$ cat src/rtl/ifetch.sv
// Instruction fetch front end: credit-limited request issue to instruction memory,
// in-order response tracking, a two-entry instruction buffer and redirect flushing.
module ifetch #(
    parameter logic [31:0] RESET_PC = 32'h00000000,
    parameter int          DEPTH    = 2
) (
    input  logic        clk,
    input  logic        rst_n,
    input  logic        redirect_valid,
    input  logic [31:0] redirect_pc,
    output logic        imem_req_valid,
    input  logic        imem_req_ready,
    output logic [31:0] imem_addr,
    input  logic        imem_rsp_valid,
    input  logic [31:0] imem_rsp_data,
    output logic        inst_valid,
    input  logic        inst_ready,
    output logic [31:0] inst,
    output logic [31:0] inst_pc
);

    typedef enum logic {
        BOOT,
        FETCH
    } state_t;

    state_t      r_state;
    state_t      w_stateNext;

    logic [31:0] r_fetchPc;
    logic [1:0]  r_outCnt;
    logic [1:0]  r_dropCnt;
    logic [1:0]  r_fifoCnt;
    logic        r_fifoHead;
    logic        r_reqHead;
    logic [31:0] r_fifoPc   [2];
    logic [31:0] r_fifoData [2];
    logic [31:0] r_reqPc    [2];

    logic [2:0]  w_inUse;
    logic        w_reqFire;
    logic        w_rspFire;
    logic        w_rspKeep;
    logic        w_pop;
    logic        w_reqTail;
    logic        w_fifoTail;

    // Credits cover both outstanding requests and buffered instructions, so the buffer cannot overflow.
    assign w_inUse        = {1'b0, r_outCnt} + {1'b0, r_fifoCnt};
    assign imem_req_valid = (r_state == FETCH) && !redirect_valid && (w_inUse < 3'(DEPTH));
    assign imem_addr      = r_fetchPc;

    assign w_reqFire  = imem_req_valid && imem_req_ready;
    assign w_rspFire  = imem_rsp_valid && (r_outCnt != 2'd0);
    assign w_rspKeep  = w_rspFire && (r_dropCnt == 2'd0) && !redirect_valid;
    assign w_pop      = inst_valid && inst_ready;
    assign w_reqTail  = r_reqHead ^ r_outCnt[0];
    assign w_fifoTail = r_fifoHead ^ r_fifoCnt[0];

    assign inst_valid = (r_fifoCnt != 2'd0);
    assign inst       = inst_valid ? r_fifoData[r_fifoHead] : 32'h0;
    assign inst_pc    = inst_valid ? r_fifoPc[r_fifoHead]   : 32'h0;

    always_comb begin
        w_stateNext = r_state;
        case (r_state)
            BOOT:    w_stateNext = FETCH;
            FETCH:   w_stateNext = FETCH;
            default: w_stateNext = BOOT;
        endcase
    end

    always_ff @(posedge clk or negedge rst_n) begin
        if (!rst_n) begin
            r_state <= BOOT;
        end else begin
            r_state <= w_stateNext;
        end
    end

    always_ff @(posedge clk or negedge rst_n) begin
        if (!rst_n) begin
            r_fetchPc  <= RESET_PC;
            r_outCnt   <= 2'd0;
            r_dropCnt  <= 2'd0;
            r_fifoCnt  <= 2'd0;
            r_fifoHead <= 1'b0;
            r_reqHead  <= 1'b0;
            for (int i = 0; i < 2; i++) begin
                r_fifoPc[i]   <= 32'h0;
                r_fifoData[i] <= 32'h0;
                r_reqPc[i]    <= 32'h0;
            end
        end else begin
            if (w_reqFire) begin
                r_reqPc[w_reqTail] <= r_fetchPc;
            end
            if (w_rspFire) begin
                r_reqHead <= ~r_reqHead;
            end
            r_outCnt <= r_outCnt + {1'b0, w_reqFire} - {1'b0, w_rspFire};

            if (redirect_valid) begin
                r_fetchPc <= redirect_pc;
            end else if (w_reqFire) begin
                r_fetchPc <= r_fetchPc + 32'd1;
            end

            // Everything still outstanding after this cycle's response belongs to the old path.
            if (redirect_valid) begin
                r_dropCnt <= r_outCnt - {1'b0, w_rspFire};
            end else if (w_rspFire && (r_dropCnt != 2'd0)) begin
                r_dropCnt <= r_dropCnt - 2'd1;
            end

            if (redirect_valid) begin
                r_fifoCnt  <= 2'd0;
                r_fifoHead <= 1'b0;
            end else begin
                if (w_rspKeep) begin
                    r_fifoPc[w_fifoTail]   <= r_reqPc[r_reqHead];
                    r_fifoData[w_fifoTail] <= imem_rsp_data;
                end
                if (w_pop) begin
                    r_fifoHead <= ~r_fifoHead;
                end
                r_fifoCnt <= r_fifoCnt + {1'b0, w_rspKeep} - {1'b0, w_pop};
            end
        end
    end

endmodule

$ cat config.mk
export PLATFORM = ihp-sg13g2
export DESIGN_NAME = ifetch
export DESIGN_NICKNAME = d
export VERILOG_FILES = /design/src/rtl/ifetch.sv
export SDC_FILE = /design/constraint.sdc
export NUM_CORES = 1
export LEC_CHECK = 0
export BUFFER_PORTS_ARGS = -buffer_cell sg13g2_buf_4
export CAP_MARGIN = 30
export CORE_MARGIN = 24
export CORE_UTILIZATION = 55
export DETAILED_ROUTE_END_ITERATION = 10
export GPL_ROUTABILITY_DRIVEN = 0
export MAX_ROUTING_LAYER = Metal4
export PLACE_DENSITY = 0.79
export SLEW_MARGIN = 10
export SYNTH_ARGS = -nofsm -noshare
export SYNTH_HDL_FRONTEND = slang
export SYNTH_SLANG_ARGS = --single-unit
export TNS_END_PERCENT = 30
$ cat constraint.sdc
create_clock -name clk -period 3.95 [get_ports clk]
set_input_delay 0.79 -clock clk [delete_from_list [all_inputs] [get_ports clk]]
set_output_delay 0.79 -clock clk [all_outputs]
set_load 0.05 [all_outputs]
# Yosys cells after proc, flatten, opt, wreduce, memory -nomap -nowiden
# Index checks and enable logic that the tools add are counted.
[totals]
reg_bits = 233
inputBits = 70
out_inout_bits = 98
elab_cells = 81
[classes]
n_addsub = 8
n_lt_le_gt_ge = 7
mux = 25
n_bitwise = 9
reduce_logical = 19
[ops]
columns = ["operator", "n"]
rows = [
  ["32-bit 2-to-1 mux", 15],
  ["64-bit bitwise mux", 3],
  ["32-bit demux with 1-bit select", 2],
  ["32-bit by 1-bit adder with 32-bit output, second input constant", 1],
  ["2-bit nonzero test", 6],
  ["1-bit logical AND", 10],
  ["2-bit >= comparator, second input constant", 4],
  ["1-bit NOT with 2-bit output", 4],
  ["2-bit 2-to-1 mux", 3],
  ["2-bit by 1-bit subtractor with 2-bit output", 3],
  ["2-bit by 1-bit adder with 2-bit output", 2],
  ["2-bit by 1-bit less-than comparator with 1-bit output, second input constant", 2],
  ["2-bit by 2-bit adder with 3-bit output", 1],
  ["3-bit by 2-bit less-than comparator with 1-bit output, second input constant", 1],
  ["1-bit NOT", 3],
  ["2-bit zero test", 1],
  ["1-bit 2-to-1 mux", 2],
  ["2-bit AND reduction", 1],
  ["2-bit by 1-bit subtractor with 2-bit output, second input constant", 1],
  ["1-bit XOR", 2],
  ["1-bit zero test", 1],
]

# Logic depth before layout (Yosys ltp)
# Gate-level depths: netlist of the first run.
[logic_depth]
depth_word = 7
depth_mapped = 10
ltp_nobuf = 6

# Least setup slack after synthesis of the first run
# OpenSTA, ideal clock, no wires.
[synth_path]
path_type = "input-to-output"
from = "input redirect_valid"
to = "output imem_req_valid"
arrival_time_ps = 1217
required_ps = 3160
slack_ps = 1943
path_stages = 3
cell_sequence = "buf_4 > nor2_1 > and3_1"
[synth_via]
elab_chain_len = 3
[synth_rtl]
columns = ["item", "line", "rtl"]
rows = [
  ["start, declared", "9", "input logic redirect_valid,"],
  ["1-bit zero test", "50", "assign imem_req_valid = (r_state == FETCH) && !redirect_valid && (w_inUse < 3'(DEPTH));"],
  ["1-bit logical AND (2 in series)", "50", ""],
  ["end, declared", "11", "output logic imem_req_valid,"],
]
# Every way passes these cells.

# Worst setup path in the final report of the first run
[layout_path]
from = "register r_fifoHead"
to = "output inst[13]"
[layout_via]
elab_chain_len = 5
[layout_rtl]
columns = ["item", "line", "rtl"]
rows = [
  ["start, declared", "34", "logic r_fifoHead;"],
  ["start signal, assigned", "125", "r_fifoHead <= ~r_fifoHead;"],
  ["1-bit NOT with 2-bit output (not written as such)", "61", "assign inst = inst_valid ? r_fifoData[r_fifoHead] : 32'h0;"],
  ["32-bit 2-to-1 mux (not written as such) (3 in series)", "61", ""],
  ["32-bit 2-to-1 mux", "61", ""],
  ["end, declared", "18", "output logic [31:0] inst,"],
]
# Every way passes these cells. The select of a mux whose other input is x is not followed.

==> results of run 1 <==
critical path, stage by stage (launching register included):
cell,delay [ps]
dfrbpq_1,200
buf_1,180
buf_1,190
buf_1,230
buf_1,180
buf_1,160
nand2_1,70
a21oi_1,90
buf_4,150
cell families (layout without fill, tap and decap cells):
logic type             Yosys count  count (layout)  share of synthesized area
XOR/XNOR                        19              19                    0.01349
AND/OR/NAND/NOR                361             361                     0.1515
buffers and inverters          115             361                    0.06095
multiplexers                   132             132                     0.1172
AO/OA/AOI/OAI                  218             218                    0.09828
flip-flops                     233             233                     0.5582
other                            1               1                  0.0003549
worst max path at each step:
stage / to / startpoint / cells after the start / slack, ps
floorplan: imem_req_valid / redirect_valid / 3 / 1940
CTS: inst_pc[8] / r_fifoHead / 8 / 1390
detailed placement: r_fifoData[29] / imem_rsp_valid / 8 / 1460
global placement: r_fifoData[29] / imem_rsp_valid / 8 / 1580
finish: inst[13] / r_fifoHead / 8 / 1430
global route: inst[13] / r_fifoHead / 8 / 1220
sequential cells by signal (all words and copies together), names as in the netlist:
| signal | count |
|---|---|
| r_fifoData | 64 |
| r_fifoPc | 64 |
| r_reqPc | 64 |
| imem_addr | 32 |
| r_dropCnt | 2 |
| r_fifoCnt | 2 |
| r_outCnt | 2 |
| r_fifoHead | 1 |
| r_reqHead | 1 |
| r_state | 1 |
power groups by stage:
stage	registers, uW	logic [uW]	clock network, uW
final	4840	1550	2050
after global routing	4920	1710	2150
after detailed placement	4860	1530	0
after CTS	4850	1560	2070
after floorplan	4760	1120	0
after global placement	4840	1490	0
through the flow:
stage	hold slack [ps]	std cells
after global routing	318.8	1325
final	303.3	1325
after detailed placement	294.0	1282
after CTS	302.0	1325
after floorplan	281.5	1079
after global placement	291.8	1282
layout make-up:
type,count,area [um^2]
sequential,233,11410
clock inverter,1,5.443
clock buffer,42,1709
tie,1,7.258
fill,1649,11970
timing repair buffer,303,3411
inverter,15,83.46
multi-input combinational,730,7782
layer usage:
layer   GRT usage  vias up
Metal3     0.1554      157
Metal1          -     4350
Metal5          -        -
Metal2     0.1964     3755
Metal4  0.0008981        0
cells in the mapped netlist (all sizes together):
library cell,n
a22oi,15
xnor2,4
o21ai,31
nor3,4
nor2b,38
nor2,80
nand4,16
nand3,23
nand2,97
mux2,132
and4,6
nor4,5
a21oi,171
nand3b,4
and3,7
inv,15
dfrbpq,233
or3,2
buf,100
and2,9
or4,2
xor2,15
or2,1
a221oi,1
nand2b,67
tiehi,1
==> results.ini, run 1 <==
[floorplan]
fp.dieArea_um2=58000
boundary_pins=168
tapCellCount=0
die_width_um=240.8
core.rowCount=50
starting_density_of_the_core=0.5621
core_box_area_um2=36380
die_h_um=240.8

[detailed_routing]
drtAntennaViolNets=0
drt-pass1-iter-count=4
drt-wirelength-per-cell_um=28.93
detailroute.via_count=8262
route.final.wire_length_um=38330
routed-wl-metal4_um=768
drt-initial-drc-count=356
post_dr_vias_cell=6.235
drc=0
routed-wl-metal3_um=19350
highest_layer=Metal4
detail_route.wirelength.metal2_um=18220

[setup_path]
worstPathMaxFanout=8
crit_path_start_kind=register
crit_path_end_kind=output pin
timing.reg2reg.setup_slack_ps=1890
worstRegToRegCells=8
critPathRequiredTime_ps=3160
rr_endpoint=r_fifoData[29]
critical_path_class=reg -> out
worst-endpoint-arrival_ps=1730
r2r-start=r_outCnt[0]

[power]
clock_power_share=0.243
power.sequential.fraction=0.574
power_switching_share=0.2148
net-switching-power_uw=1813
combPwrFrac=0.183
p_leak_uw=0.9467
power.density_cell_area_nw_per_um2=345.6
cellInternalPower_uw=6624
peakVddDrop_mv=11.40
fin_total_pwr_uw=8437

[layout]
post_route_cells_drive_above_1_share=0.1630
final_common_cell=dfrbpq_1
layout-area-overhead-vs-synth_pct=19.38
utilization=0.6711
design.final.nets=1393
layout.cells.most_common_list=dfrbpq_1 (233), a21oi_1 (171), buf_4 (167), buf_1 (136), mux2_1 (131)
antenna_cells_inserted=0
final_area_um2=24410

[global_routing]
grt_pass1_vias=8969
maximum_number_of_pins_on_one_net_before_global_route_repair=9
grt_pass1_wl_um=60210
grt.overflow.total=0
grt_antenna_before_repair=0
grt_usage=0.1207

[place]
detailed_place.area_um2=22700
placement.setup.worst_slack_ps=1457
port-buffer-count=167
place.detailed.hpwl_um=29560

[job]
drv_cap=0

[logic_synthesis]
syn_avg_cell_area_um2=18.95
yosysSeqAreaShare=0.5582
cells_after_synthesis=1079
yosys_warnings=1
synth.ff_latch_count=233
net_count_synth=1149
synth_largest_area_cell=dfrbpq_1
ys_types=35
netlist_area_um2=20450
cells_taking_the_most_area_after_synthesis=dfrbpq_1 (56%), mux2_1 (12%), a21oi_1 (7.6%)
yosys.area.top_type_share=0.5582

[sta]
relSlewSlack=0.8469
skew_ps=4.929
worst-slew-pin-transition_ps=384.0
min_period_ps=2519
timing.final.setup_violations=0
max_fanout_violation_count=0
fmaxAchievable_mhz=397.0
final_critical_path_setup_slack_ps=1431
final_hold_viol_count=0
timing.setup.tns_ps=0
slew_violations=0
setup_repair_after_global_routing_missed_its_margin=no
finalCritPeriodShare=0.6377

[min_path]
hold_path_depth=2
holdPathEnd=r_fifoPc[5]
timing.hold.worst.start=r_fifoPc[5]
hold_class=reg -> reg

[cts]
cts.sinks=233
clk_latency_ps=290
hold_buffers=0
cts_tree=done
clkSlewWorstSetupHoldPaths_ps=20
cts.htree.levels=3
cts_buffers=39
clk_root_buffer_cell=buf_8
post-cts-setup-buffers=0
cts.path.max_buffers=3
postCtsResizedCells=0

[run_status]
result_of_the_run=completed

Note: power is estimated with default switching activity, not from simulation.
==> inputs of run 2 (changes only) <==
==> constraint.sdc (replaced) <==
create_clock -name clk -period 2.4 [get_ports clk]
set_input_delay 0.48 -clock clk [delete_from_list [all_inputs] [get_ports clk]]
set_output_delay 0.48 -clock clk [all_outputs]
set_load 0.05 [all_outputs]
==> results.ini, run 2 (same netlist as run 1, synthesis figures left out) <==
[run_status]
result_of_the_run=completed

[cts]
clk_root_buffer_cell=buf_8
post-cts-setup-buffers=0  ; unchanged
cts.sinks=233  ; unchanged
clkSlewWorstSetupHoldPaths_ps=20  ; about the same
cts_tree=done
clk_latency_ps=290  ; about the same
cts.path.max_buffers=3  ; unchanged
hold_buffers=0  ; unchanged
postCtsResizedCells=0  ; unchanged
cts_buffers=39  ; unchanged
cts.htree.levels=3  ; unchanged

[place]
port-buffer-count=167  ; unchanged
place.detailed.hpwl_um=30260  ; +2.4%

[setup_path]
crit_path_start_kind=register
critPathRequiredTime_ps=1920  ; -1240 ps
worstPathMaxFanout=8  ; unchanged
timing.reg2reg.setup_slack_ps=660  ; -1230 ps
critical_path.cell_chain=nor2_1, buf_2, buf_2, buf_1, a21oi_1, buf_4
critical_path_class=reg -> out
worst-endpoint-arrival_ps=1530  ; -200 ps
max_stage_delay_cell_worst_path=nor2_1
critical-path-top-delay-family=buffers and inverters
crit_path_frequent_cell=buf_2
slowest_delay_ps=300  ; +70 ps
crit_path_end_kind=output pin
critical_path_buf_inv_count=4  ; -2

[detailed_routing]
detailroute.via_count=8233  ; -0.35%
drt-wirelength-per-cell_um=28.55  ; -1.3%
route.final.wire_length_um=38430  ; +0.27%
drc=0  ; unchanged
post_dr_vias_cell=6.117  ; -1.9%
drtAntennaViolNets=0  ; unchanged
drt-initial-drc-count=375  ; +5.3%
drt-pass1-iter-count=4  ; unchanged

[layout]
final_common_cell=dfrbpq_1
layout-area-overhead-vs-synth_pct=20.16
antenna_cells_inserted=0  ; unchanged
layout.cells.most_common_list=dfrbpq_1 (233), a21oi_1 (171), buf_4 (167), buf_1 (153), mux2_1 (131)
design.final.nets=1414  ; +1.5%
reg.largest.list=r_fifoData (64), r_fifoPc (64), r_reqPc (64)
post_route_cells_drive_above_1_share=0.1634  ; +0.0004284

[power]
peakVddDrop_mv=7.918  ; -31%
p_leak_uw=0.9308  ; -1.7%
power.density_cell_area_nw_per_um2=565.8  ; +64%

[sta]
slew_violations=0  ; unchanged
fmaxAchievable_mhz=497.2
worst-slew-pin-transition_ps=331.0  ; -52.97 ps
setup_repair_after_global_routing_missed_its_margin=no
finalCritPeriodShare=0.8380
fin_worst_hold_slack_ps=301.9  ; -1.432 ps
final_hold_viol_count=0  ; unchanged
max_fanout_violation_count=0  ; unchanged
skew_ps=8.290  ; +3.361 ps
relSlewSlack=0.8680  ; +0.02112
min_period_ps=2011
timing.setup.tns_ps=0  ; unchanged
timing.final.setup_violations=0  ; unchanged

[floorplan]
boundary_pins=168  ; unchanged
die_h_um=240.8  ; unchanged
core.rowCount=50  ; unchanged
core_box_area_um2=36380  ; unchanged
die_width_um=240.8  ; unchanged
fp.dieArea_um2=58000  ; unchanged
starting_density_of_the_core=0.5621  ; unchanged
tapCellCount=0  ; unchanged

[global_routing]
grt_antenna_before_repair=0  ; unchanged
grt.overflow.total=0  ; unchanged
maximum_number_of_pins_on_one_net_before_global_route_repair=9  ; unchanged
grt_pass1_vias=8788  ; -2.0%
grt_pass1_wl_um=59660  ; -0.91%
grt_usage=0.1202  ; -0.0005259

[min_path]
hold_class=reg -> reg

[job]
drv_cap=0  ; unchanged

==> run 2: stage by stage <==
stage | area [um^2] | utilization | std cells | setup slack [ps] | power [uW]
after floorplan | 20450 | - | 1079 | 902.4 | 9691
after global placement | 22860 | 0.6283 | 1303 | 586.5 | 10450
final | 24570 | 0.6755 | 1346 | 388.8 | 13900
after detailed placement | 22860 | 0.6283 | 1303 | 525.2 | 10550
after CTS | 24570 | 0.6755 | 1346 | 331.3 | 13950
after global routing | 24570 | 0.6755 | 1346 | 236.5 | 14470
==> run 2: metal layers <==
layer	GRT usage	routed length, um
Metal2	0.1970	18630
Metal3	0.1539	19190
Metal4	0.0005239	617
Metal5	-	0
==> run 2: layout make-up <==
type,count,area (um^2)
Clock buffer,42,1709
Clock inverter,1,5.443
Fill cell,1666,11810
Inverter,15,83.46
Multi-Input combinational cell,730,7782
Sequential cell,233,11410
Tie cell,1,7.258
Timing Repair Buffer,324,3571
==> run 2: worst paths after layout <==
path | depth (start not counted) | end | from
max | 6 | inst[2] | r_fifoCnt[0]
min | 2 | r_fifoPc[6] | r_fifoPc[6]
max reg2reg | 9 | r_fifoPc[10] | r_outCnt[0]
min reg2reg | 2 | r_fifoPc[6] | r_fifoPc[6]
max in group asynchronous | 4 | r_reqPc[43] | rst_n
min in group asynchronous | 1 | r_reqPc[60] | rst_n
==> run 2: worst min-delay path: cells and delay by family (launching register included) <==
kind	cells	cell delay [ps]
DFF	1	180
and+or+nand+nor	1	60
AOI/OAI and AO/OA	1	30
==> run 2: power breakdown <==
group / switching (uW) / internal, uW
logic: 1290 / 1270
clock network: 1100 / 2270
registers: 602 / 7370
total: 2990 / 10900
